This run uses the IHP SG13G2 PDK with a modified .lib file. The gates' delay, capacitance and power values were changed, so the results differ from those of the original IHP SG13G2. The other PDK files (.lef, .gds, wire RC) are unchanged.

`src/rtl/apb3_master_if.sv`:
```
// Command/response stream plus APB3 bus bundled for the apb3_master requester.
// The master modport is the requester's view; slave is the environment's view (host + APB slave).
interface apb3_master_if #(
    parameter int ADDR_W = 12,
    parameter int DATA_W = 32
);
    logic              cmd_valid;
    logic              cmd_ready;
    logic              cmd_write;
    logic [ADDR_W-1:0] cmd_addr;
    logic [DATA_W-1:0] cmd_wdata;

    logic              rsp_valid;
    logic              rsp_ready;
    logic [DATA_W-1:0] rsp_rdata;
    logic              rsp_err;
    logic              rsp_timeout;

    logic [ADDR_W-1:0] paddr;
    logic              psel;
    logic              penable;
    logic              pwrite;
    logic [DATA_W-1:0] pwdata;
    logic [DATA_W-1:0] prdata;
    logic              pready;
    logic              pslverr;

    modport master (
        input  cmd_valid, cmd_write, cmd_addr, cmd_wdata,
        input  rsp_ready,
        input  prdata, pready, pslverr,
        output cmd_ready,
        output rsp_valid, rsp_rdata, rsp_err, rsp_timeout,
        output paddr, psel, penable, pwrite, pwdata
    );

    modport slave (
        output cmd_valid, cmd_write, cmd_addr, cmd_wdata,
        output rsp_ready,
        output prdata, pready, pslverr,
        input  cmd_ready,
        input  rsp_valid, rsp_rdata, rsp_err, rsp_timeout,
        input  paddr, psel, penable, pwrite, pwdata
    );
endinterface

```
`src/rtl/apb3_master.sv`:
```
// Single-outstanding APB3 requester: valid/ready command in, SETUP/ACCESS on APB,
// valid/ready response out, with slave error and bounded-wait timeout reporting.
module apb3_master #(
    parameter int ADDR_W  = 12,
    parameter int DATA_W  = 32,
    parameter int TIMEOUT = 16
) (
    input  logic          clk,
    input  logic          rst_n,
    apb3_master_if.master bus
);
    typedef enum logic [1:0] {
        IDLE   = 2'd0,
        SETUP  = 2'd1,
        ACCESS = 2'd2,
        RESP   = 2'd3
    } state_t;

    // Counter value on the final permitted ACCESS cycle (TIMEOUT ACCESS cycles in total).
    localparam logic [7:0] LAST_WAIT = 8'(TIMEOUT - 1);

    state_t            state_reg, state_next;
    logic [7:0]        wait_cnt_reg, wait_cnt_next;
    logic [ADDR_W-1:0] paddr_reg, paddr_next;
    logic              pwrite_reg, pwrite_next;
    logic [DATA_W-1:0] pwdata_reg, pwdata_next;
    logic              psel_reg, psel_next;
    logic              penable_reg, penable_next;
    logic              rsp_valid_reg, rsp_valid_next;
    logic [DATA_W-1:0] rsp_rdata_reg, rsp_rdata_next;
    logic              rsp_err_reg, rsp_err_next;
    logic              rsp_timeout_reg, rsp_timeout_next;

    logic              access_done;
    logic              wait_expired;

    // pslverr/prdata are only meaningful on the qualified completion beat.
    assign access_done  = psel_reg && penable_reg && bus.pready;
    assign wait_expired = psel_reg && penable_reg && !bus.pready && (wait_cnt_reg == LAST_WAIT);

    always_ff @(posedge clk) begin
        if (!rst_n) begin
            state_reg       <= IDLE;
            wait_cnt_reg    <= '0;
            paddr_reg       <= '0;
            pwrite_reg      <= 1'b0;
            pwdata_reg      <= '0;
            psel_reg        <= 1'b0;
            penable_reg     <= 1'b0;
            rsp_valid_reg   <= 1'b0;
            rsp_rdata_reg   <= '0;
            rsp_err_reg     <= 1'b0;
            rsp_timeout_reg <= 1'b0;
        end else begin
            state_reg       <= state_next;
            wait_cnt_reg    <= wait_cnt_next;
            paddr_reg       <= paddr_next;
            pwrite_reg      <= pwrite_next;
            pwdata_reg      <= pwdata_next;
            psel_reg        <= psel_next;
            penable_reg     <= penable_next;
            rsp_valid_reg   <= rsp_valid_next;
            rsp_rdata_reg   <= rsp_rdata_next;
            rsp_err_reg     <= rsp_err_next;
            rsp_timeout_reg <= rsp_timeout_next;
        end
    end

    always_comb begin
        state_next = state_reg;
        case (state_reg)
            IDLE:   if (bus.cmd_valid) state_next = SETUP;
            SETUP:  state_next = ACCESS;
            ACCESS: if (access_done || wait_expired) state_next = RESP;
            RESP:   if (bus.rsp_ready) state_next = IDLE;
            default: state_next = IDLE;
        endcase
    end

    // Bus strobes follow the next state so they appear registered in the state's own cycle.
    always_comb begin
        wait_cnt_next    = wait_cnt_reg;
        paddr_next       = paddr_reg;
        pwrite_next      = pwrite_reg;
        pwdata_next      = pwdata_reg;
        rsp_rdata_next   = rsp_rdata_reg;
        rsp_err_next     = rsp_err_reg;
        rsp_timeout_next = rsp_timeout_reg;
        psel_next        = (state_next == SETUP) || (state_next == ACCESS);
        penable_next     = (state_next == ACCESS);
        rsp_valid_next   = (state_next == RESP);

        case (state_reg)
            IDLE: begin
                if (bus.cmd_valid) begin
                    paddr_next  = bus.cmd_addr;
                    pwrite_next = bus.cmd_write;
                    if (bus.cmd_write) pwdata_next = bus.cmd_wdata;
                end
            end
            ACCESS: begin
                if (access_done) begin
                    rsp_rdata_next   = pwrite_reg ? '0 : bus.prdata;
                    rsp_err_next     = bus.pslverr;
                    rsp_timeout_next = 1'b0;
                end else if (wait_expired) begin
                    rsp_rdata_next   = '0;
                    rsp_err_next     = 1'b1;
                    rsp_timeout_next = 1'b1;
                end else begin
                    wait_cnt_next = wait_cnt_reg + 8'd1;
                end
            end
            RESP: begin
                if (bus.rsp_ready) wait_cnt_next = '0;
            end
            default: ;
        endcase
    end

    assign bus.cmd_ready   = (state_reg == IDLE);
    assign bus.paddr       = paddr_reg;
    assign bus.pwrite      = pwrite_reg;
    assign bus.pwdata      = pwdata_reg;
    assign bus.psel        = psel_reg;
    assign bus.penable     = penable_reg;
    assign bus.rsp_valid   = rsp_valid_reg;
    assign bus.rsp_rdata   = rsp_rdata_reg;
    assign bus.rsp_err     = rsp_err_reg;
    assign bus.rsp_timeout = rsp_timeout_reg;

    a_penable_needs_psel: assert property (@(posedge clk) disable iff (!rst_n)
        bus.penable |-> bus.psel);
    a_access_ends_on_ready: assert property (@(posedge clk) disable iff (!rst_n)
        (bus.psel && bus.penable && bus.pready) |=> !bus.penable);
endmodule

```
`src/flat_wrapper.sv`:
```
// flat-port wrapper written by rule: the top's interface ports become plain ports
module apb3_master_flat 
#(
    parameter int ADDR_W  = 12,
    parameter int DATA_W  = 32,
    parameter int TIMEOUT = 16
)
  (clk, rst_n, bus_cmd_valid, bus_cmd_write, bus_cmd_addr, bus_cmd_wdata, bus_rsp_ready, bus_prdata, bus_pready, bus_pslverr, bus_cmd_ready, bus_rsp_valid, bus_rsp_rdata, bus_rsp_err, bus_rsp_timeout, bus_paddr, bus_psel, bus_penable, bus_pwrite, bus_pwdata);
  apb3_master_if #(.ADDR_W(ADDR_W), .DATA_W(DATA_W)) bus_i ();
  input  logic clk;
  input  logic rst_n;
  input wire logic [$bits(bus_i.cmd_valid)-1:0] bus_cmd_valid;
  input wire logic [$bits(bus_i.cmd_write)-1:0] bus_cmd_write;
  input wire logic [$bits(bus_i.cmd_addr)-1:0] bus_cmd_addr;
  input wire logic [$bits(bus_i.cmd_wdata)-1:0] bus_cmd_wdata;
  input wire logic [$bits(bus_i.rsp_ready)-1:0] bus_rsp_ready;
  input wire logic [$bits(bus_i.prdata)-1:0] bus_prdata;
  input wire logic [$bits(bus_i.pready)-1:0] bus_pready;
  input wire logic [$bits(bus_i.pslverr)-1:0] bus_pslverr;
  output wire logic [$bits(bus_i.cmd_ready)-1:0] bus_cmd_ready;
  output wire logic [$bits(bus_i.rsp_valid)-1:0] bus_rsp_valid;
  output wire logic [$bits(bus_i.rsp_rdata)-1:0] bus_rsp_rdata;
  output wire logic [$bits(bus_i.rsp_err)-1:0] bus_rsp_err;
  output wire logic [$bits(bus_i.rsp_timeout)-1:0] bus_rsp_timeout;
  output wire logic [$bits(bus_i.paddr)-1:0] bus_paddr;
  output wire logic [$bits(bus_i.psel)-1:0] bus_psel;
  output wire logic [$bits(bus_i.penable)-1:0] bus_penable;
  output wire logic [$bits(bus_i.pwrite)-1:0] bus_pwrite;
  output wire logic [$bits(bus_i.pwdata)-1:0] bus_pwdata;
  assign bus_i.cmd_valid = bus_cmd_valid;
  assign bus_i.cmd_write = bus_cmd_write;
  assign bus_i.cmd_addr = bus_cmd_addr;
  assign bus_i.cmd_wdata = bus_cmd_wdata;
  assign bus_i.rsp_ready = bus_rsp_ready;
  assign bus_i.prdata = bus_prdata;
  assign bus_i.pready = bus_pready;
  assign bus_i.pslverr = bus_pslverr;
  assign bus_cmd_ready = bus_i.cmd_ready;
  assign bus_rsp_valid = bus_i.rsp_valid;
  assign bus_rsp_rdata = bus_i.rsp_rdata;
  assign bus_rsp_err = bus_i.rsp_err;
  assign bus_rsp_timeout = bus_i.rsp_timeout;
  assign bus_paddr = bus_i.paddr;
  assign bus_psel = bus_i.psel;
  assign bus_penable = bus_i.penable;
  assign bus_pwrite = bus_i.pwrite;
  assign bus_pwdata = bus_i.pwdata;
  apb3_master #(.ADDR_W(ADDR_W), .DATA_W(DATA_W), .TIMEOUT(TIMEOUT)) u_core (.clk(clk), .rst_n(rst_n), .bus(bus_i));
endmodule
```
`config.mk`:
```
export PLATFORM = ihp-sg13g2
export DESIGN_NAME = apb3_master_flat
export DESIGN_NICKNAME = d
export VERILOG_FILES = /design/src/rtl/apb3_master_if.sv /design/src/rtl/apb3_master.sv /design/src/flat_wrapper.sv
export SDC_FILE = /design/constraint.sdc
export NUM_CORES = 1
export LEC_CHECK = 0
export ABC_AREA = 0
export BUFFER_PORTS_ARGS = -buffer_cell sg13g2_buf_2
export CAP_MARGIN = 20
export CORE_MARGIN = 20
export CORE_UTILIZATION = 46
export CTS_BUF_LIST = sg13g2_buf_4 sg13g2_buf_8
export DETAILED_ROUTE_END_ITERATION = 6
export GPL_TIMING_DRIVEN = 0
export LIB_FILES = /design/modified/sg13g2_stdcell_typ_1p20V_25C.lib
export PLACE_DENSITY = 0.8
export SYNTH_ARGS = -nofsm -noshare
export SYNTH_HDL_FRONTEND = slang
export SYNTH_SLANG_ARGS = --single-unit
```
`constraint.sdc`:
```
create_clock -name clk -period 1.15 [get_ports clk]
set_input_delay 0.115 -clock clk [delete_from_list [all_inputs] [get_ports clk]]
set_output_delay 0.115 -clock clk [all_outputs]
set_load 0.005 [all_outputs]
```
`ihp-sg13g2_excerpts/config.mk`:
```
# From ihp-sg13g2/config.mk (excerpt)
# A value set with ?= is a default, which the design's own settings replace.
export DONT_USE_CELLS += \
sg13g2_lgcp_1 \
sg13g2_sighold \
sg13g2_slgcp_1 \
sg13g2_dfrbp_2
export MIN_ROUTING_LAYER    ?= Metal2
export MAX_ROUTING_LAYER    ?= Metal5
```
`ihp-sg13g2_excerpts/tech.lef`:
```
# From ihp-sg13g2/lef/sg13g2_tech.lef (excerpt)
LAYER Metal2
  TYPE ROUTING ;
  DIRECTION VERTICAL ;
  PITCH 0.48 ;
  WIDTH 0.20 ;
END Metal2
LAYER Metal3
  TYPE ROUTING ;
  DIRECTION HORIZONTAL ;
  PITCH 0.42 ;
  WIDTH 0.20 ;
END Metal3
LAYER Metal4
  TYPE ROUTING ;
  DIRECTION VERTICAL ;
  PITCH 0.48 ;
  WIDTH 0.20 ;
END Metal4
LAYER Metal5
  TYPE ROUTING ;
  DIRECTION HORIZONTAL ;
  PITCH 0.42 ;
  WIDTH 0.20 ;
END Metal5
# From ihp-sg13g2/lef/sg13g2_stdcell.lef (excerpt)
SITE CoreSite
  CLASS CORE ;
  SIZE 0.48 BY 3.78 ;
END CoreSite
```
`ihp-sg13g2_excerpts/setRC.tcl`:
```
# From ihp-sg13g2/setRC.tcl (excerpt)
# kohm/um and pF/um, for estimates until the routed wires are extracted.
set_layer_rc -layer Metal2 -resistance 2.53519E-03 -capacitance 1.69121E-04
set_layer_rc -layer Metal3 -resistance 1.54329E-03 -capacitance 1.82832E-04
set_layer_rc -layer Metal4 -resistance 6.31424E-04 -capacitance 1.66454E-04
set_layer_rc -layer Metal5 -resistance 6.84051E-04 -capacitance 8.57431E-05
set_wire_rc -signal -resistance 2.07259E-03 -capacitance 1.73072E-04
set_wire_rc -clock -resistance 2.48603E-03 -capacitance 1.44812E-04
```
`ihp-sg13g2_excerpts/modified/cells.lib`:
```
/* modified .lib (not the original values) */
/* Excerpt of the modified library that the flow read. Cells: for some kinds of gate, the type with
   the most instances after synthesis (run 1). Some cells of the worst setup path after synthesis
   (run 1) are included. Some of that path's arcs have their delay table, with only the index points
   near the path's slews and loads. Further tables are examples, with their first few index points
   only. Everything else is left out. */
/* /design/modified/sg13g2_stdcell_typ_1p20V_25C.lib (modified) */
library (sg13g2_stdcell_typ_1p20V_25C) {
  delay_model : table_lookup;
  capacitive_load_unit (1,pf);
  leakage_power_unit : "1pW";
  time_unit : "1ns";
  voltage_unit : "1V";
  nom_voltage : 1.2;
  power_lut_template (POWER_7x7ds1) {
    variable_1 : input_transition_time;
    variable_2 : total_output_net_capacitance;
  }
  lu_table_template (TIMING_DELAY_7x7ds1) {
    variable_1 : input_net_transition;
    variable_2 : total_output_net_capacitance;
  }
  power_lut_template (passive_POWER_7x1ds1) {
    variable_1 : input_transition_time;
  }
  cell (sg13g2_a21oi_1) {
    area : 9.072;
    cell_leakage_power : 164.847;
    pin (Y) {
      direction : "output";
      function : "!((A1*A2)+B1)";
    }
    pin (A1) {
      direction : "input";
      capacitance : 0.00355643;
      rise_capacitance : 0.00352339;
      fall_capacitance : 0.00358947;
    }
    pin (A2) {
      direction : "input";
      capacitance : 0.0035984;
      rise_capacitance : 0.00365307;
      fall_capacitance : 0.00354373;
    }
    pin (B1) {
      direction : "input";
      capacitance : 0.00339638;
      rise_capacitance : 0.00347958;
      fall_capacitance : 0.00331319;
    }
  }
  cell (sg13g2_a21oi_2) {
    area : 14.5152;
    pin (Y) {
      direction : "output";
      function : "!((A1*A2)+B1)";
      timing () {
        related_pin : "A2";
        timing_sense : negative_unate;
        timing_type : combinational;
        cell_rise (TIMING_DELAY_7x7ds1) {
          index_1 ("0.0966, 0.174");
          index_2 ("0.001, 0.0468");
          values ( \
            "0.0589114, 0.164142", \
            "0.0709013, 0.185018" \
          );
        }
      }
    }
    pin (A1) {
      direction : "input";
      capacitance : 0.00685939;
      rise_capacitance : 0.00679457;
      fall_capacitance : 0.00692419;
    }
    pin (A2) {
      direction : "input";
      capacitance : 0.00717473;
      rise_capacitance : 0.0072822;
      fall_capacitance : 0.00706726;
    }
    pin (B1) {
      direction : "input";
      capacitance : 0.00665533;
      rise_capacitance : 0.00682235;
      fall_capacitance : 0.0064883;
    }
  }
  cell (sg13g2_and2_1) {
    area : 9.072;
    cell_leakage_power : 222.928;
    pin (X) {
      direction : "output";
      function : "(A*B)";
    }
    pin (A) {
      direction : "input";
      capacitance : 0.00302565;
      rise_capacitance : 0.0030278;
      fall_capacitance : 0.00302348;
    }
    pin (B) {
      direction : "input";
      capacitance : 0.00301798;
      rise_capacitance : 0.0030815;
      fall_capacitance : 0.00295446;
    }
  }
  cell (sg13g2_and4_2) {
    area : 16.3296;
    pin (X) {
      direction : "output";
      function : "(A*B*C*D)";
      timing () {
        related_pin : "A";
        timing_sense : positive_unate;
        timing_type : combinational;
        cell_rise (TIMING_DELAY_7x7ds1) {
          index_1 ("0.0966, 0.174");
          index_2 ("0.001, 0.0468, 0.078");
          values ( \
            "0.125443, 0.197245, 0.231471", \
            "0.145814, 0.218166, 0.252423" \
          );
        }
      }
    }
    pin (A) {
      direction : "input";
      capacitance : 0.00282467;
      rise_capacitance : 0.00281429;
      fall_capacitance : 0.00283506;
    }
    pin (B) {
      direction : "input";
      capacitance : 0.00296617;
      rise_capacitance : 0.00301275;
      fall_capacitance : 0.00291961;
    }
    pin (C) {
      direction : "input";
      capacitance : 0.00296356;
      rise_capacitance : 0.00302116;
      fall_capacitance : 0.00290597;
    }
    pin (D) {
      direction : "input";
      capacitance : 0.00297155;
      rise_capacitance : 0.00304034;
      fall_capacitance : 0.00290276;
    }
  }
  cell (sg13g2_buf_1) {
    area : 7.2576;
    cell_leakage_power : 145.618;
    pin (X) {
      direction : "output";
      function : "A";
    }
    pin (A) {
      direction : "input";
      capacitance : 0.00310084;
      rise_capacitance : 0.00314104;
      fall_capacitance : 0.00306065;
    }
  }
  cell (sg13g2_buf_8) {
    area : 23.5872;
    pin (X) {
      direction : "output";
      function : "A";
      timing () {
        related_pin : "A";
        timing_sense : positive_unate;
        timing_type : combinational;
        cell_rise (TIMING_DELAY_7x7ds1) {
          index_1 ("0.0186, 0.0966");
          index_2 ("0.001, 0.1872");
          values ( \
            "0.049166, 0.113266", \
            "0.0824371, 0.147572" \
          );
        }
      }
    }
    pin (A) {
      direction : "input";
      capacitance : 0.0117351;
      rise_capacitance : 0.0119311;
      fall_capacitance : 0.0115391;
    }
  }
  cell (sg13g2_dfrbpq_1) {
    area : 48.9888;
    cell_leakage_power : 908.718;
    pin (Q) {
      direction : "output";
      function : "IQ";
      timing () {
        related_pin : "CLK";
        timing_sense : non_unate;
        timing_type : rising_edge;
        cell_rise (TIMING_DELAY_7x7ds1) {
          index_1 ("0.0186, 0.0966, 0.174");
          index_2 ("0.0234, 0.039");
          values ( \
            "0.194969, 0.233087", \
            "0.228538, 0.266758", \
            "0.25102, 0.28923" \
          );
        }
      }
    }
    pin (CLK) {
      direction : "input";
      capacitance : 0.00274198;
      rise_capacitance : 0.00293966;
      fall_capacitance : 0.00251136;
      internal_power () {
        rise_power (passive_POWER_7x1ds1) {
          index_1 ("0.0186, 0.0966, 0.174");
          values ( \
            "0.0108259, 0.0104473, 0.0104732" \
          );
        }
      }
    }
    pin (D) {
      direction : "input";
      capacitance : 0.00140542;
      rise_capacitance : 0.00139543;
      fall_capacitance : 0.00141542;
    }
    pin (RESET_B) {
      direction : "input";
      capacitance : 0.00503579;
      rise_capacitance : 0.00504562;
      fall_capacitance : 0.0050276;
    }
    ff (IQ,IQN) {
      clear : "RESET_B'";
      clocked_on : "CLK";
      next_state : "D";
    }
  }
  cell (sg13g2_inv_1) {
    area : 5.4432;
    cell_leakage_power : 106.475;
    pin (Y) {
      direction : "output";
      function : "!(A)";
      timing () {
        related_pin : "A";
        timing_sense : negative_unate;
        timing_type : combinational;
        cell_rise (TIMING_DELAY_7x7ds1) {
          index_1 ("0.0186, 0.0966, 0.174");
          index_2 ("0.001, 0.0234");
          values ( \
            "0.0113106, 0.0466933", \
            "0.0219084, 0.0700585", \
            "0.0272026, 0.0885665" \
          );
        }
      }
    }
    pin (A) {
      direction : "input";
      capacitance : 0.00275275;
      rise_capacitance : 0.00280243;
      fall_capacitance : 0.00270308;
    }
  }
  cell (sg13g2_mux2_1) {
    area : 18.144;
    cell_leakage_power : 529.629;
    pin (X) {
      direction : "output";
      function : "(!S*A0)+(S*A1)";
      timing () {
        related_pin : "A0";
        timing_sense : positive_unate;
        timing_type : combinational;
        cell_rise (TIMING_DELAY_7x7ds1) {
          index_1 ("0.0186, 0.0966, 0.174");
          index_2 ("0.001, 0.0234, 0.039");
          values ( \
            "0.0668757, 0.126655, 0.16423", \
            "0.0969375, 0.156998, 0.194655", \
            "0.117394, 0.178211, 0.215989" \
          );
        }
      }
      internal_power () {
        related_pin : "S";
        rise_power (POWER_7x7ds1) {
          index_1 ("0.0186, 0.0966, 0.174");
          index_2 ("0.001, 0.0234, 0.039");
          values ( \
            "0.00698911, 0.00728217, 0.00730335", \
            "0.00691878, 0.00719698, 0.00724195", \
            "0.00689476, 0.00711844, 0.00716587" \
          );
        }
      }
    }
    pin (A0) {
      direction : "input";
      capacitance : 0.00330885;
      rise_capacitance : 0.00335938;
      fall_capacitance : 0.00325832;
    }
    pin (A1) {
      direction : "input";
      capacitance : 0.00343269;
      rise_capacitance : 0.00348301;
      fall_capacitance : 0.00338236;
    }
    pin (S) {
      direction : "input";
      capacitance : 0.00600987;
      rise_capacitance : 0.00606494;
      fall_capacitance : 0.0059548;
    }
  }
  cell (sg13g2_nand2_1) {
    area : 7.2576;
    cell_leakage_power : 108.869;
    pin (Y) {
      direction : "output";
      function : "!(A*B)";
      internal_power () {
        related_pin : "B";
        rise_power (POWER_7x7ds1) {
          index_1 ("0.0186, 0.0966, 0.174");
          index_2 ("0.001, 0.0234, 0.039");
          values ( \
            "0.00272377, 0.00292979, 0.00289532", \
            "0.00251076, 0.00273971, 0.00274696", \
            "0.00267321, 0.0026536, 0.00270541" \
          );
        }
      }
    }
    pin (A) {
      direction : "input";
      capacitance : 0.0040403;
      rise_capacitance : 0.0040987;
      fall_capacitance : 0.00398191;
    }
    pin (B) {
      direction : "input";
      capacitance : 0.00416937;
      rise_capacitance : 0.00433444;
      fall_capacitance : 0.00400428;
    }
  }
  cell (sg13g2_nand3_1) {
    area : 9.072;
    pin (Y) {
      direction : "output";
      function : "!(A*B*C)";
      timing () {
        related_pin : "B";
        timing_sense : negative_unate;
        timing_type : combinational;
        cell_fall (TIMING_DELAY_7x7ds1) {
          index_1 ("0.0186, 0.0966");
          index_2 ("0.001, 0.0234");
          values ( \
            "0.0319889, 0.113186", \
            "0.0475805, 0.133839" \
          );
        }
      }
    }
    pin (A) {
      direction : "input";
      capacitance : 0.00403168;
      rise_capacitance : 0.00408204;
      fall_capacitance : 0.00398132;
    }
    pin (B) {
      direction : "input";
      capacitance : 0.00421329;
      rise_capacitance : 0.00436087;
      fall_capacitance : 0.0040657;
    }
    pin (C) {
      direction : "input";
      capacitance : 0.00417084;
      rise_capacitance : 0.00434035;
      fall_capacitance : 0.00400133;
    }
  }
  cell (sg13g2_nor2_1) {
    area : 7.2576;
    cell_leakage_power : 142.628;
    pin (Y) {
      direction : "output";
      function : "!(A+B)";
      timing () {
        related_pin : "A";
        timing_sense : negative_unate;
        timing_type : combinational;
        cell_rise (TIMING_DELAY_7x7ds1) {
          index_1 ("0.0186, 0.0966");
          index_2 ("0.001, 0.0234");
          values ( \
            "0.0255882, 0.105479", \
            "0.0400225, 0.124464" \
          );
        }
      }
    }
    pin (A) {
      direction : "input";
      capacitance : 0.00291905;
      rise_capacitance : 0.00289169;
      fall_capacitance : 0.00294641;
    }
    pin (B) {
      direction : "input";
      capacitance : 0.0028023;
      rise_capacitance : 0.00287306;
      fall_capacitance : 0.00273153;
    }
  }
  cell (sg13g2_o21ai_1) {
    area : 9.072;
    cell_leakage_power : 321.666;
    pin (Y) {
      direction : "output";
      function : "!((A1+A2)*B1)";
      timing () {
        related_pin : "A1";
        timing_sense : negative_unate;
        timing_type : combinational;
        cell_fall (TIMING_DELAY_7x7ds1) {
          index_1 ("0.0186, 0.0966, 0.174");
          index_2 ("0.001, 0.0234");
          values ( \
            "0.0375376, 0.114521", \
            "0.0593019, 0.14301", \
            "0.0728077, 0.167101" \
          );
        }
      }
    }
    pin (A1) {
      direction : "input";
      capacitance : 0.00465274;
      rise_capacitance : 0.00478057;
      fall_capacitance : 0.00452491;
    }
    pin (A2) {
      direction : "input";
      capacitance : 0.00461003;
      rise_capacitance : 0.00486801;
      fall_capacitance : 0.00435205;
    }
    pin (B1) {
      direction : "input";
      capacitance : 0.00442929;
      rise_capacitance : 0.00455348;
      fall_capacitance : 0.0043051;
    }
  }
  cell (sg13g2_or4_1) {
    area : 14.5152;
    cell_leakage_power : 270.558;
    pin (X) {
      direction : "output";
      function : "(A+B+C+D)";
      timing () {
        related_pin : "A";
        timing_sense : positive_unate;
        timing_type : combinational;
        cell_rise (TIMING_DELAY_7x7ds1) {
          index_1 ("0.0186, 0.0966, 0.174");
          index_2 ("0.001, 0.0234, 0.039");
          values ( \
            "0.035126, 0.0713393, 0.0943155", \
            "0.0575276, 0.0936614, 0.116645", \
            "0.0730075, 0.109783, 0.132684" \
          );
        }
      }
    }
    pin (A) {
      direction : "input";
      capacitance : 0.00359711;
      rise_capacitance : 0.00361542;
      fall_capacitance : 0.00357881;
    }
    pin (B) {
      direction : "input";
      capacitance : 0.00347104;
      rise_capacitance : 0.00351983;
      fall_capacitance : 0.00342226;
    }
    pin (C) {
      direction : "input";
      capacitance : 0.0034255;
      rise_capacitance : 0.00349636;
      fall_capacitance : 0.00335465;
    }
    pin (D) {
      direction : "input";
      capacitance : 0.00331138;
      rise_capacitance : 0.00345633;
      fall_capacitance : 0.00316643;
    }
  }
  cell (sg13g2_tiehi) {
    area : 7.2576;
    cell_leakage_power : 86.5185;
    pin (L_HI) {
      direction : "output";
      function : "1";
    }
  }
  cell (sg13g2_xnor2_1) {
    area : 14.5152;
    cell_leakage_power : 424.592;
    pin (Y) {
      direction : "output";
      function : "!(A^B)";
      timing () {
        related_pin : "A";
        timing_sense : non_unate;
        timing_type : combinational;
        cell_rise (TIMING_DELAY_7x7ds1) {
          index_1 ("0.0186, 0.0966, 0.174");
          index_2 ("0.001, 0.0234, 0.039");
          values ( \
            "0.0375333, 0.128626, 0.190679", \
            "0.0565371, 0.150822, 0.213127", \
            "0.0683426, 0.169993, 0.232836" \
          );
        }
      }
    }
    pin (A) {
      direction : "input";
      capacitance : 0.00584666;
      rise_capacitance : 0.00588118;
      fall_capacitance : 0.00581214;
    }
    pin (B) {
      direction : "input";
      capacitance : 0.00529184;
      rise_capacitance : 0.00531399;
      fall_capacitance : 0.00526969;
    }
  }
}
```
# results with the modified .lib
After elaboration in Yosys (flattened, before gate mapping)
Index checks and enable logic that the tools add are counted.
- bits in read-only memories: 0
- bits in latches: 0
- logic and storage cells: 50
- output and inout port bits: 83
- memories kept: 0
- memory bits (writable): 0
- input bits: 83
- register bits: 92
- shift-type cells: 0
- $add $sub $neg: 1
- order comparisons: 0
- multiplexer cells: 14
- equal/unequal tests: 10
- reduce and logical (&&, ||, !) cells: 14
- bitwise logic cells: 0
- divide/modulo/power cells: 0
- multipliers: 0
- operators with widths (cell ; count):
    $mux 32 ; 3
    $mux 8 ; 3
    $pmux 8 s2 ; 1
    $add 8x1->8 const B ; 1
    $eq 2x2->1 const B ; 4
    $eq 8x4->1 const B ; 1
    $pmux 2 s4 ; 1
    $mux 2 ; 3
    $ne 2x2->1 const B ; 3
    $eq 2x1->1 const B ; 2
    $logic_and 1x1->1 ; 4
    $reduce_and 2->1 ; 2
    $reduce_and 4->1 ; 1
    $reduce_bool 2->1 ; 2
    $mux 1 ; 3
    $reduce_and 3->1 ; 1
    $logic_not 2->1 ; 1
    $logic_or 1x1->1 ; 2
    $logic_not 1->1 ; 1

Depth between registers and ports, before layout
Gate-level depths: netlist (run 1).
- depth in word-level cells: 8
- gate-level depth with buffers: 8
- mapped depth without buffers: 5

Worst setup path before layout (run 1)
Ideal clock, no wire load.
- path type: reg-to-reg
- start: register u_core.wait_cnt_reg[0]
- end: register u_core.rsp_rdata_reg[13], in the netlist u_core.bus.rsp_rdata[13]
- path slack: 219 ps
- cell stages (with the launch flop): 8
- period minus slack after synthesis: 931 ps
- path buffers: 3
- library setup time: 105 ps
- data arrival time: 826 ps
- required time: 1045 ps
- cells stage by stage: dfrbpq_1 -> and4_2 -> nand3_1 -> a21oi_2 -> buf_8 -> buf_16 -> buf_16 -> o21ai_1
- cells in the longest elaborated chain, start to end: 4
- ends and longest elaborated chain (what ; line ; source):
    start: declaration ; apb3_master.sv:23 ; logic [7:0] wait_cnt_reg, wait_cnt_next;
    start signal: assignment ; apb3_master.sv:56 ; wait_cnt_reg <= wait_cnt_next;
    $eq 8x4->1 ; apb3_master.sv:39 ; assign wait_expired = psel_reg && penable_reg && !bus.pready && (wait_cnt_reg == LAST_WAIT);
    $logic_and 1x1->1 ; apb3_master.sv:39 ;
    $reduce_bool 2->1 (no source line) ; n/a ;
    $reduce_and 2->1 (no source line) ; n/a ;
    end signal: assignment ; apb3_master.sv:63 ; rsp_rdata_reg <= rsp_rdata_next;
    end: declaration ; apb3_master.sv:30 ; logic [DATA_W-1:0] rsp_rdata_reg, rsp_rdata_next;
Every way passes these cells.
A chain may end at the register's enable or synchronous reset.

Worst setup path in the final report (run 1)
- start: register u_core.wait_cnt_reg[2]
- end: register u_core.rsp_rdata_reg[30], in the netlist u_core.bus.rsp_rdata[30]
Same word-level chain as after synthesis.

The excerpt's cells in the synthesized netlist (run 1)
- instances and area (cell ; count ; area of all instances (um^2)):
    dfrbpq_1 ; 92 ; 4507.0
    nand2_1 ; 54 ; 391.9
    nand3_1 ; 53 ; 480.8
    o21ai_1 ; 37 ; 335.7
    mux2_1 ; 34 ; 616.9
    and2_1 ; 34 ; 308.4
    a21oi_1 ; 20 ; 181.4
    buf_1 ; 15 ; 108.9
    nor2_1 ; 10 ; 72.6
    buf_8 ; 5 ; 117.9
    inv_1 ; 4 ; 21.8
    and4_2 ; 2 ; 32.7
    a21oi_2 ; 1 ; 14.5
    or4_1 ; 1 ; 14.5
    xnor2_1 ; 1 ; 14.5
    tiehi ; 1 ; 7.3
    types not in the excerpt (13) ; 36 ; 486.2
    total ; 400 ; 7713.0

Slew, load and delay along the worst setup path after synthesis (run 1)
Ideal clock, no wire load.
- path type: reg-to-reg
- launch clock arrival: 0.0000 ns
- arcs (cell ; timing arc ; edge in and out ; input transition (ns) ; output load (pF) ; arc delay (ns)):
    dfrbpq_1 ; CLK->Q ; rise->rise ; 0.0000 ; 0.0287 ; 0.1998
    and4_2 ; A->X ; rise->rise ; 0.1093 ; 0.0161 ; 0.1524
    nand3_1 ; B->Y ; rise->fall ; 0.0491 ; 0.0220 ; 0.1161
    a21oi_2 ; A2->Y ; fall->rise ; 0.1214 ; 0.0119 ; 0.0886
    buf_8 ; A->X ; rise->rise ; 0.0623 ; 0.0715 ; 0.0923
    buf_16 ; A->X ; rise->rise ; 0.0440 ; 0.0809 ; 0.0740
    buf_16 ; A->X ; rise->rise ; 0.0307 ; 0.0478 ; 0.0626
    o21ai_1 ; A1->Y ; rise->fall ; 0.0232 ; 0.0014 ; 0.0402
- data arrival time: 0.8260 ns
- required time: 1.0451 ns
- path slack: 0.2191 ns

# results with the modified .lib
==> PnR_summary.wiki, run 1 <==
{| class="wikitable"
! Metric !! Value
|-
| Status || finished, violations left
|-
| Failing checks || max-fanout violations
|-
| Data required time at the worst endpoint || 1.37 ns
|-
| Total global-route track usage || 9.67%
|-
| Internal power of the cells || 5.49 mW
|-
| Post-synthesis instance area || 7710 µm²
|-
| Depth of the most critical reg-to-reg path || 9
|-
| Area overhead of the layout relative to synthesis || 53.7%
|-
| Finished Layout Cells || 784
|-
| Later-pin clock latency in the skew report || 0.34 ns
|-
| Number of placed instances with taps included || 681
|-
| Deepest level of the CTS H-tree || 4
|-
| I/O pin count || 166
|-
| DRC Markers || 0
|-
| Worst path slowest cell || sg13g2_dfrbpq_2
|-
| Total power density per cell area || 568 nW/µm²
|-
| Tmin final || 1.10 ns
|-
| Critical register-to-register path startpoint || u_core.wait_cnt_reg[2]
|-
| IR Drop Worst-Case VDD || 9880 µV
|-
| Maximum fanout count along the critical path || 8
|-
| Instance count of the mapped netlist || 400
|-
| Count of state elements after synthesis || 92
|-
| Average routed wire per standard cell || 26.8 µm
|-
| Power share of the clock group || 24.6%
|-
| CP startpoint || u_core.wait_cnt_reg[2]
|-
| Initial antenna violation count || 0
|-
| Clock Skew || 0.0147 ns
|-
| Vias in the first global route || 4076
|-
| TritonCTS clock tree || done
|-
| Reg-to-reg endpoint || u_core.bus.rsp_rdata[30]
|-
| Wire length reported by the detailed router || 21000 µm
|-
| Width of the die || 169 µm
|-
| Arrival time of data at the critical path endpoint || 1.32 ns
|-
| Area after detailed placement || 10100 µm²
|-
| Clk Tree Root Cell || sg13g2_buf_4
|-
| Period utilisation layout || 95.5%
|-
| Die Footprint || 28700 µm²
|-
| Routed Metal2 length || 12100 µm
|-
| Post-synth cell types || 29
|-
| Core Footprint || 16100 µm²
|-
| Leading cell type in the layout, fill and taps excluded || sg13g2_buf_2
|-
| Relative slew slack || 91.4%
|-
| CTS clk-pin slew, worst paths || 0.03 ns
|-
| Number of max-fanout violations in the final report || 1
|-
| Share of power burned in combinational logic || 9.5%
|-
| Number of failing setup endpoints in the final timing report || 0
|-
| Max Clk Rate || 910 MHz
|-
| Hold depth || 3
|-
| Count of input and output buffers || 164
|-
| Routability cong. || 0.578
|-
| WL Metal3 || 7810 µm
|-
| Sequential share of power || 65.8%
|-
| Most used cells in the layout excluding fill and tap cells || sg13g2_buf_2 (177), sg13g2_tiehi (92), sg13g2_dfrbpq_1 (87)
|-
| Hold crit path type || primary input to register
|-
| Grt total ovfl || 0
|-
| Num CTS Buffers || 17
|-
| Max-capacitance violation count || 0
|-
| Pins over their slew limit || 0
|-
| Worst Setup Start Kind || register
|-
| Category of cells accounting for the largest share of critical-path delay || buffers and inverters
|-
| Number of synthesis warnings || 1
|-
| Net Sw Frac || 18.4%
|-
| Detailed-routed wire length on Metal4 || 1070 µm
|-
| FILL cells || 635
|-
| Die height || 169 µm
|-
| Final #Nets || 865
|-
| Number of cell rows || 33
|-
| Detailed Routing Iterations Pass 1 || 4
|-
| Inserted Diodes || 0
|-
| Static leakage power || 574 nW
|-
| Seq/Total Area, Yosys || 58.4%
|-
| Crit path largest cell delay || 0.19 ns
|-
| Min-delay src || bus_cmd_wdata[14]
|-
| Unrepaired setup endpoints after global routing || true
|-
| Drt via density || 5.30
|-
| DPL Wire Length || 14600 µm
|-
| Critical path, cell by cell || and4_2, nand3_1, a21oi_2, buf_8, buf_16, buf_8, buf_16, buf_4, o21ai_1
|-
| Slew at the pin with the worst max-slew slack || 0.214 ns
|-
| Final-report hold violation count || 0
|-
| Number of sinks handled by clock tree synthesis || 92
|-
| Critical path start-end classification || register to register
|-
| Hold-critical path endpoint || u_core.bus.pwdata[14]
|-
| Switching power total || 1.24 mW
|-
| Average footprint of a synthesized cell || 19.3 µm²
|-
| Well tap count || 0
|-
| Number of buffers and inverters on the critical path || 5
|-
| Initial core utilization || 47.9%
|-
| Remaining antenna violation count after routing || 0
|-
| Critical path capture point type || register
|-
| Max Root-Sink Buffers || 2
|-
| First DRT Iteration DRCs || 234
|-
| Reg-to-reg slack, setup || 0.05 ns
|-
| First-pass GRT wire length || 30600 µm
|-
| Ratio of cells with drive above 1 in the final layout || 28.1%
|-
| Final standard cell area without fillers || 11900 µm²
|-
| Maximum number of pins on one net before global-route repair || 17
|-
| Via total after detailed routing || 4158
|}
[synthesized netlist by cell type, drive strengths merged]
library cell / instances / share of area (%)
a22oi: 1 / 0.14
xnor2: 1 / 0.19
nand3b: 1 / 0.16
and4: 3 / 0.61
o21ai: 37 / 4.4
a21oi: 21 / 2.5
and2: 34 / 4.0
inv: 4 / 0.28
dfrbpq: 92 / 58
nand2b: 2 / 0.24
or4: 1 / 0.19
mux2: 34 / 8.0
a221oi: 1 / 0.19
or3: 1 / 0.16
nor3: 8 / 0.94
a21o: 5 / 0.82
tiehi: 1 / 0.094
buf: 29 / 5.4
nand4: 3 / 0.42
nor4: 1 / 0.14
nor2: 13 / 1.4
nand2: 54 / 5.1
nand3: 53 / 6.2
[layer usage]
| layer | vias to the layer above | share of wire (%) | track usage [%] |
|---|---|---|---|
| Metal1 | 2131 | - | - |
| Metal2 | 1890 | 58 | 27.7 |
| Metal3 | 137 | 37 | 12.5 |
| Metal4 | 0 | 5.1 | 0.465 |
| Metal5 | - | 0 | 0 |
[stage by stage]
step | setup TNS (ns) | worst slack, ns | hold slack [ns] | utilization (%) | total power [mW]
3_3_place_gp | 0 | 0.0664 | 0.235 | 61.2 | 4.90
5_1_grt | -0.0267 | -0.0267 | 0.000738 | 73.6 | 6.94
4_1_cts | 0 | 0.00151 | 0.000882 | 72.6 | 6.71
3_5_place_dp | -9.25 | -0.444 | 0.236 | 62.4 | 4.93
2_1_floorplan | 0 | 0.219 | 0.191 | - | 4.71
6_report | 0 | 0.0516 | 0.0139 | 73.6 | 6.73
[worst max-delay path by stage]
stage          cells past startpoint                       end  slack [ns]
2_1_floorplan                      7  u_core.bus.rsp_rdata[13]        0.22
3_3_place_gp                       6  u_core.bus.rsp_rdata[21]        0.07
3_5_place_dp                       9  u_core.bus.rsp_rdata[30]       -0.44
4_1_cts                            4             bus_cmd_ready       0.002
5_1_grt                            9  u_core.bus.rsp_rdata[30]       -0.03
6_report                           9  u_core.bus.rsp_rdata[30]        0.05
[cell type report]
type                            count  area, µm²  share of cell area [%]
Clock inverter                      4       21.8                   0.184
Buffer                             29        419                    3.54
Inverter                            4       21.8                   0.184
Tie cell                           92        668                    5.63
Sequential cell                    92       4520                    38.1
Clock buffer                       17        392                    3.31
Multi-Input combinational cell    274       2780                    23.4
Timing Repair Buffer              272       3040                    25.6
[logic make-up after synthesis]
kind of cell,after synthesis,share of synthesized area [%]
flops,92,58.4
xor+xnor,1,0.188
compound gates,65,8.04
simple gates,174,19.5
other cells,1,0.0941
mux,34,8.00
buf+inv,33,5.69
[what timing repair did]
| action | in CTS | in global routing |
|---|---|---|
| setup buffers | 1 | 3 |
| gates resized for setup | 12 | 13 |
| hold endpoints to repair | 72 | 5 |
| pin swaps | 1 | 1 |
| setup endpoints to repair | 35 | 37 |
| hold buffers | 73 | 5 |
[tightest hold or removal path: stages]
cell	delay (ns)
sg13g2_buf_2	0.05
sg13g2_mux2_1	0.10
sg13g2_and2_1	0.05
[power by group through the flow]
stage          Sequential (mW)  Clock (mW)  Combinational, mW
2_1_floorplan             4.45           0              0.258
3_3_place_gp              4.46           0              0.443
3_5_place_dp              4.46           0              0.468
4_1_cts                   4.43        1.68              0.598
5_1_grt                   4.43        1.81              0.698
6_report                  4.43        1.66              0.641
Power figures use the tool's default switching activity.
==> inputs of run 2 (changes only) <==
--- a/config.mk
+++ b/config.mk
@@ -12,7 +12,7 @@
 export CORE_UTILIZATION = 46
 export CTS_BUF_LIST = sg13g2_buf_4 sg13g2_buf_8
 export DETAILED_ROUTE_END_ITERATION = 6
-export GPL_TIMING_DRIVEN = 0
+export GPL_TIMING_DRIVEN = 1
 export LIB_FILES = /design/modified/sg13g2_stdcell_typ_1p20V_25C.lib
 export PLACE_DENSITY = 0.8
 export SYNTH_ARGS = -nofsm -noshare
# results with the modified .lib
==> run 2 against run 1 <==
  * Global-route usage is 0.62 points lower
  * Via count decreased by 0.65%
  * Worst hold slack gained 0.0052 ns
  * The flow still finishes with violations (max-fanout violations)
  * Design area fell by 3.0%
  * Sequential share of layout area rose by 1.1 points
  * Fmax up 2.2%
  * Critical path type unchanged
  * Critical path depth fell by 2
  * Clock power barely moved
==> PnR_summary.wiki, run 2 (synthesized netlist as in run 1, its figures left out) <==
{| class="wikitable"
! Metric !! Value
|-
| Status || finished, violations left
|-
| Failing checks || max-fanout violations
|-
| Vias in the first global route || 4045 (-0.76%)
|-
| Min-delay src || bus_cmd_wdata[14]
|-
| Final-report hold violation count || 0 (unchanged)
|-
| Well tap count || 0 (unchanged)
|-
| Final #Nets || 852 (-1.5%)
|-
| Finished Layout Cells || 771 (-1.7%)
|-
| Hold-critical path endpoint || u_core.bus.pwdata[14]
|-
| Arrival time of data at the critical path endpoint || 1.29 ns (-0.03 ns)
|-
| Area overhead of the layout relative to synthesis || 49.1%
|-
| WL Metal3 || 7310 µm (-6.5%)
|-
| Power share of the clock group || 24.4% (-0.2 points)
|-
| Switching power total || 1.19 mW (-3.5%)
|-
| Later-pin clock latency in the skew report || 0.33 ns (about the same)
|-
| Wire length reported by the detailed router || 20000 µm (-5.0%)
|-
| Number of cell rows || 33 (unchanged)
|-
| Number of buffers and inverters on the critical path || 2 (-3)
|-
| Leading cell type in the layout, fill and taps excluded || sg13g2_buf_2
|-
| Critical path capture point type || register
|-
| Clk Tree Root Cell || sg13g2_buf_4
|-
| Worst-case setup margin in the final layout || 0.0747 ns (+0.0232 ns)
|-
| Number of max-fanout violations in the final report || 1 (unchanged)
|-
| Routed Metal2 length || 11800 µm (-2.5%)
|-
| Most used cells in the layout excluding fill and tap cells || sg13g2_buf_2 (173), sg13g2_dfrbpq_1 (92), sg13g2_tiehi (92)
|-
| Detailed Routing Iterations Pass 1 || 4 (unchanged)
|-
| Reg-to-reg slack, setup || 0.07 ns (+0.02 ns)
|-
| Reg-to-reg endpoint || u_core.bus.rsp_rdata[20]
|-
| Detailed-routed wire length on Metal4 || 821 µm (-23%)
|-
| Number of sinks handled by clock tree synthesis || 92 (unchanged)
|-
| Data required time at the worst endpoint || 1.36 ns (about the same)
|-
| Initial core utilization || 47.9% (unchanged)
|-
| Count of input and output buffers || 165 (+0.61%)
|-
| Critical path start-end classification || register to register
|-
| Unrepaired setup endpoints after global routing || false
|-
| Width of the die || 169 µm (unchanged)
|-
| Worst Setup Start Kind || register
|-
| Total power density per cell area || 580 nW/µm² (+2.1%)
|-
| Category of cells accounting for the largest share of critical-path delay || simple AND/OR/NAND/NOR gates
|-
| Grt total ovfl || 0 (unchanged)
|-
| Total global-route track usage || 9.05% (-0.62 points)
|-
| Die Footprint || 28700 µm² (unchanged)
|-
| Die height || 169 µm (unchanged)
|-
| First DRT Iteration DRCs || 221 (-5.6%)
|-
| Fin util || 71.4% (-2.2 points)
|-
| Tmin final || 1.08 ns (-0.0232 ns)
|-
| Top Metal Used || Metal5
|-
| Num CTS Buffers || 17 (unchanged)
|-
| Max Root-Sink Buffers || 2 (unchanged)
|-
| DPL Wire Length || 14700 µm (+0.68%)
|-
| TritonCTS clock tree || done
|-
| Pins over their slew limit || 0 (unchanged)
|-
| Maximum fanout count along the critical path || 8 (unchanged)
|-
| Critical register-to-register path startpoint || u_core.wait_cnt_reg[2]
|-
| IR Drop Worst-Case VDD || 6880 µV (-30%)
|-
| I/O pin count || 166 (unchanged)
|-
| Static leakage power || 582 nW (+1.3%)
|-
| Reg area || 4510 µm² (-0.20%)
|-
| Routability cong. || 0.578 (about the same)
|-
| Remaining antenna violation count after routing || 0 (unchanged)
|-
| Critical path, cell by cell || and4_2, nand3_1, a21oi_2, buf_8, buf_1, nand3_1, o21ai_1
|-
| Core Footprint || 16100 µm² (unchanged)
|-
| CTS clk-pin slew, worst paths || 0.03 ns (about the same)
|-
| Setup slack after placement || 0.0767 ns (+0.521 ns)
|-
| Relative slew slack || 91.0% (-0.43 points)
|-
| Via total after detailed routing || 4131 (-0.65%)
|-
| Hold depth || 3 (unchanged)
|-
| Ratio of cells with drive above 1 in the final layout || 26.2% (-1.9 points)
|-
| DRC Markers || 0 (unchanged)
|-
| Total power draw || 6.66 mW (-0.94%)
|-
| Crit path largest cell delay || 0.21 ns (+0.02 ns)
|-
| Max-capacitance violation count || 0 (unchanged)
|-
| Multi-input gate area || 2760 µm² (-0.65%)
|-
| Share of power burned in combinational logic || 9.2% (-0.3 points)
|-
| Clock Skew || 0.00413 ns (-0.0106 ns)
|-
| Maximum number of pins on one net before global-route repair || 17 (unchanged)
|-
| CP startpoint || u_core.wait_cnt_reg[2]
|-
| Total negative slack || 0 ns (unchanged)
|-
| Number of failing setup endpoints in the final timing report || 0 (unchanged)
|-
| Period utilisation layout || 93.5% (-2.0 points)
|-
| Sequential share of power || 66.3% (+0.5 points)
|-
| Inserted Diodes || 0 (unchanged)
|-
| Max Clk Rate || 930 MHz (+2.2%)
|-
| Deepest level of the CTS H-tree || 4 (unchanged)
|-
| Initial antenna violation count || 0 (unchanged)
|-
| Library cell appearing most often on the critical path || sg13g2_nand3_1
|-
| Internal power of the cells || 5.47 mW (-0.37%)
|-
| Net Sw Frac || 17.9% (-0.47 points)
|-
| Hold crit path type || primary input to register
|-
| FILL cells || 708 (+11%)
|-
| Slew at the pin with the worst max-slew slack || 0.225 ns (+0.0107 ns)
|-
| Depth of the most critical reg-to-reg path || 7 (-2)
|-
| Worst path slowest cell || sg13g2_dfrbpq_1
|-
| First-pass GRT wire length || 29000 µm (-5.3%)
|-
| Drt via density || 5.36 (+1.0%)
|-
| Number of placed instances with taps included || 678 (-0.44%)
|-
| Average routed wire per standard cell || 25.9 µm (-3.3%)
|}
run 2: cell count changes in the layout (fill, tap and decap cells not counted), sizes merged:
cell and delta:
buf -6, dlygate4sd3 -7
run 2: timing repair:
action | CTS | global route
gates resized for setup | 0 | 1
setup buffers | 0 | 1
hold buffers | 60 | 11
endpoints found under the hold margin | 60 | 11
setup endpoints to repair | 0 | 3
run 2: worst max-delay path by stage:
stage                                          end  slack, ns  depth (start not counted)
after floorplan           u_core.bus.rsp_rdata[13]       0.22                          7
after global placement    u_core.bus.rsp_rdata[13]       0.12                          7
after detailed placement  u_core.bus.rsp_rdata[24]       0.08                          7
after CTS                 u_core.bus.rsp_rdata[24]       0.08                          7
after global routing      u_core.bus.rsp_rdata[20]       0.01                          7
final                     u_core.bus.rsp_rdata[20]       0.07                          7
run 2: power by group through the flow:
| stage | clock, mW | combinational (mW) | sequential, mW |
|---|---|---|---|
| 3_3_place_gp | 0 | 0.465 | 4.45 |
| 3_5_place_dp | 0 | 0.477 | 4.46 |
| 6_report | 1.63 | 0.615 | 4.42 |
| 2_1_floorplan | 0 | 0.258 | 4.45 |
| 4_1_cts | 1.67 | 0.583 | 4.42 |
| 5_1_grt | 1.78 | 0.672 | 4.42 |
run 2: final cells by class:
cell class,instances,area share (%)
clock buffer,17,3.41
clock inverter,4,0.189
inverter,4,0.189
multi-input combinational,274,24.0
sequential,92,39.2
tie,92,5.81
timing repair buffer,288,27.2
run 2: worst reg2reg max path: cells and delay by family, from the launching register on:
family          cells  stage delay (ns)
flops               1             0.21
simple gates        3             0.34
compound gates      2             0.19
buf+inv             2             0.23
run 2: metal layers:
metal | vias up | GRT usage (%)
Metal1 | 2105 | -
Metal2 | 1879 | 26.3
Metal3 | 141 | 11.7
Metal4 | 6 | 0
Metal5 | - | 0
run 2: stage by stage:
| stage | cell area [µm²] | hold slack (ns) |
|---|---|---|
| after global placement | 9920 | 0.235 |
| final | 11500 | 0.0191 |
| after detailed placement | 9920 | 0.242 |
| after global routing | 11500 | -0.00000677 |
| after CTS | 11300 | 0.0000904 |
| after floorplan | 8370 | 0.191 |
==> inputs of run 3 (changes only) <==
--- a/config.mk
+++ b/config.mk
@@ -8,6 +8,7 @@
 export ABC_AREA = 0
 export BUFFER_PORTS_ARGS = -buffer_cell sg13g2_buf_2
 export CAP_MARGIN = 20
+export CORE_ASPECT_RATIO = 0.7
 export CORE_MARGIN = 20
 export CORE_UTILIZATION = 46
 export CTS_BUF_LIST = sg13g2_buf_4 sg13g2_buf_8
# results with the modified .lib
==> run 3 against run 2 <==
  * The flow still finishes with violations (max-fanout violations)
  * Worst hold slack better by 0.0096 ns
  * Via count is 14% lower
  * Global-route usage shrank 0.96 points
  * Flip-flop and latch count stayed put
==> PnR_summary.wiki, run 3 (synthesized netlist as in run 1, its figures left out) <==
{| class="wikitable"
! Metric !! Value
|-
| Status || finished, violations left
|-
| Failing checks || max-fanout violations
|-
| Ratio of cells with drive above 1 in the final layout || 28.3% (+2.1 points)
|-
| Period utilisation layout || 93.5% (about the same)
|-
| Critical path, cell by cell || and4_2, nand3_1, a21oi_2, buf_8, buf_1, nand3_1, o21ai_1
|-
| Switching power total || 1.15 mW (-3.7%)
|-
| DRC Markers || 0 (unchanged)
|-
| Data required time at the worst endpoint || 1.26 ns (-0.10 ns)
|-
| Worst-case setup margin in the final layout || 0.0745 ns (-0.000198 ns)
|-
| Inserted Diodes || 0 (unchanged)
|-
| Maximum number of pins on one net before global-route repair || 17 (unchanged)
|-
| Number of cell rows || 27 (-18%)
|-
| Critical path start-end classification || register to register
|-
| Min-delay src || bus_prdata[19]
|-
| Deepest level of the CTS H-tree || 4 (unchanged)
|-
| Critical register-to-register path startpoint || u_core.wait_cnt_reg[2]
|-
| Share of power burned in combinational logic || 7.2% (-2.0 points)
|-
| Routability cong. || 0.614 (+6.2%)
|-
| Clk Tree Root Cell || sg13g2_buf_8
|-
| Critical path capture point type || register
|-
| Sequential share of power || 67.6% (+1.3 points)
|-
| Relative slew slack || 92.0% (+0.93 points)
|-
| Count of input and output buffers || 165 (unchanged)
|-
| Worst hold margin || 0.0287 ns (+0.00960 ns)
|-
| Tmin final || 1.08 ns (+0.000198 ns)
|-
| Pins over their slew limit || 0 (unchanged)
|-
| CTS clk-pin slew, worst paths || 0.03 ns (about the same)
|-
| Leading cell type in the layout, fill and taps excluded || sg13g2_buf_2
|-
| Internal power of the cells || 5.39 mW (-1.4%)
|-
| Worst Setup Start Kind || register
|-
| Total global-route track usage || 8.09% (-0.96 points)
|-
| Grt total ovfl || 0 (unchanged)
|-
| Crit path largest cell delay || 0.22 ns (about the same)
|-
| Number of failing setup endpoints in the final timing report || 0 (unchanged)
|-
| First DRT Iteration DRCs || 115 (-48%)
|-
| Die Footprint || 28900 µm² (+0.58%)
|-
| Reg-to-reg slack, setup || 0.07 ns (about the same)
|-
| Worst path slowest cell || sg13g2_dfrbpq_1
|-
| IR Drop Worst-Case VDD || 14700 µV (+110%)
|-
| Width of the die || 195 µm (+15%)
|-
| Total power draw || 6.54 mW (-1.8%)
|-
| Via total after detailed routing || 3555 (-14%)
|-
| Setup slack after placement || 0.0744 ns (-0.00235 ns)
|-
| Number of sinks handled by clock tree synthesis || 92 (unchanged)
|-
| Most used cells in the layout excluding fill and tap cells || sg13g2_buf_2 (171), sg13g2_dfrbpq_1 (92), sg13g2_tiehi (92)
|-
| DPL Wire Length || 14300 µm (-2.3%)
|-
| TritonCTS clock tree || done
|-
| Remaining antenna violation count after routing || 0 (unchanged)
|-
| Clock Skew || 0.00420 ns (+0.0000777 ns)
|-
| Maximum fanout count along the critical path || 8 (unchanged)
|-
| Initial antenna violation count || 0 (unchanged)
|-
| Max-capacitance violation count || 0 (unchanged)
|-
| Detailed Routing Iterations Pass 1 || 4 (unchanged)
|-
| Average routed wire per standard cell || 24.7 µm (-4.6%)
|-
| Max Clk Rate || 930 MHz (about the same)
|-
| Static leakage power || 613 nW (+5.3%)
|-
| CP startpoint || u_core.wait_cnt_reg[2]
|-
| Num CTS Buffers || 17 (unchanged)
|-
| Number of buffers and inverters on the critical path || 2 (unchanged)
|-
| First-pass GRT wire length || 26400 µm (-8.7%)
|-
| Unrepaired setup endpoints after global routing || false
|-
| Area overhead of the layout relative to synthesis || 33.2%
|-
| Net Sw Frac || 17.6% (-0.34 points)
|-
| Die height || 148 µm (-12%)
|-
| Arrival time of data at the critical path endpoint || 1.18 ns (-0.11 ns)
|-
| Power share of the clock group || 25.2% (+0.8 points)
|-
| Initial core utilization || 48.9% (+1.0 points)
|-
| I/O pin count || 166 (unchanged)
|-
| Number of max-fanout violations in the final report || 1 (unchanged)
|-
| Hold crit path type || primary input to register
|-
| Library cell appearing most often on the critical path || sg13g2_nand3_1
|-
| Final #Nets || 777 (-8.8%)
|-
| Wire length reported by the detailed router || 17200 µm (-14%)
|-
| Category of cells accounting for the largest share of critical-path delay || simple AND/OR/NAND/NOR gates
|-
| Vias in the first global route || 3876 (-4.2%)
|-
| Drt via density || 5.11 (-4.7%)
|-
| Final-report hold violation count || 0 (unchanged)
|-
| Core Footprint || 15800 µm² (-2.1%)
|-
| Total negative slack || 0 ns (unchanged)
|-
| Slew at the pin with the worst max-slew slack || 0.202 ns (-0.0234 ns)
|-
| Later-pin clock latency in the skew report || 0.22 ns (-0.11 ns)
|-
| Well tap count || 0 (unchanged)
|-
| Total power density per cell area || 637 nW/µm² (+9.9%)
|-
| Max Root-Sink Buffers || 2 (unchanged)
|}
[run 3: changes by cell type in the layout (fill, tap and decap cells not counted), sizes merged]
cell	delta
dlygate4sd3	-71
buf	-4
[run 3: layout make-up]
cell class | count | area [µm²]
clock buffers | 17 | 401
clock inverters | 4 | 21.8
fillers | 816 | 5500
inverters | 4 | 21.8
multi-input cells | 274 | 2760
flip-flops and latches | 92 | 4510
tie cells | 92 | 668
repair buffers | 213 | 1900
[run 3: worst reg2reg max path: cells and delay by family (launching register included)]
kind,cells,stage delay [ns]
AO/OA/AOI/OAI,2,0.14
buffers and inverters,2,0.26
flip-flops,1,0.22
AND/OR/NAND/NOR,3,0.35
[run 3: final timing paths]
path | endpoint | depth (start not counted)
worst min register to register | u_core.bus.rsp_timeout | 2
worst max-delay path | u_core.bus.rsp_rdata[3] | 7
worst min-delay path | u_core.bus.rsp_rdata[19] | 3
worst max register to register | u_core.bus.rsp_rdata[3] | 7
[run 3: repair_timing]
action	CTS	global route
hold buffers	0	0
setup buffers	0	0
gates resized for setup	0	3
setup endpoints to repair	0	6
endpoints found under the hold margin	0	0
[run 3: metrics by stage]
| stage | util, % | std cells | area (µm²) |
|---|---|---|---|
| 2_1_floorplan | - | 491 | 8370 |
| 3_3_place_gp | 62.4 | 675 | 9850 |
| 3_5_place_dp | 62.4 | 675 | 9850 |
| 4_1_cts | 65.1 | 696 | 10300 |
| 5_1_grt | 65.1 | 696 | 10300 |
| 6_report | 65.1 | 696 | 10300 |
[run 3: layer usage]
| layer | up-vias | share of wire [%] | wire length, µm | track usage, % |
|---|---|---|---|---|
| Metal1 | 1948 | - | - | - |
| Metal2 | 1569 | 55 | 9400 | 20.0 |
| Metal3 | 38 | 44 | 7640 | 13.2 |
| Metal4 | 0 | 0.99 | 171 | 0 |
| Metal5 | - | 0 | 0 | 0 |
[run 3: power by group through the flow]
stage / clock [mW] / sequential (mW) / combinational, mW
floorplan: 0 / 4.45 / 0.258
global placement: 0 / 4.46 / 0.456
detailed placement: 0 / 4.46 / 0.465
CTS: 1.71 / 4.42 / 0.470
global route: 1.80 / 4.43 / 0.524
finish: 1.65 / 4.42 / 0.472
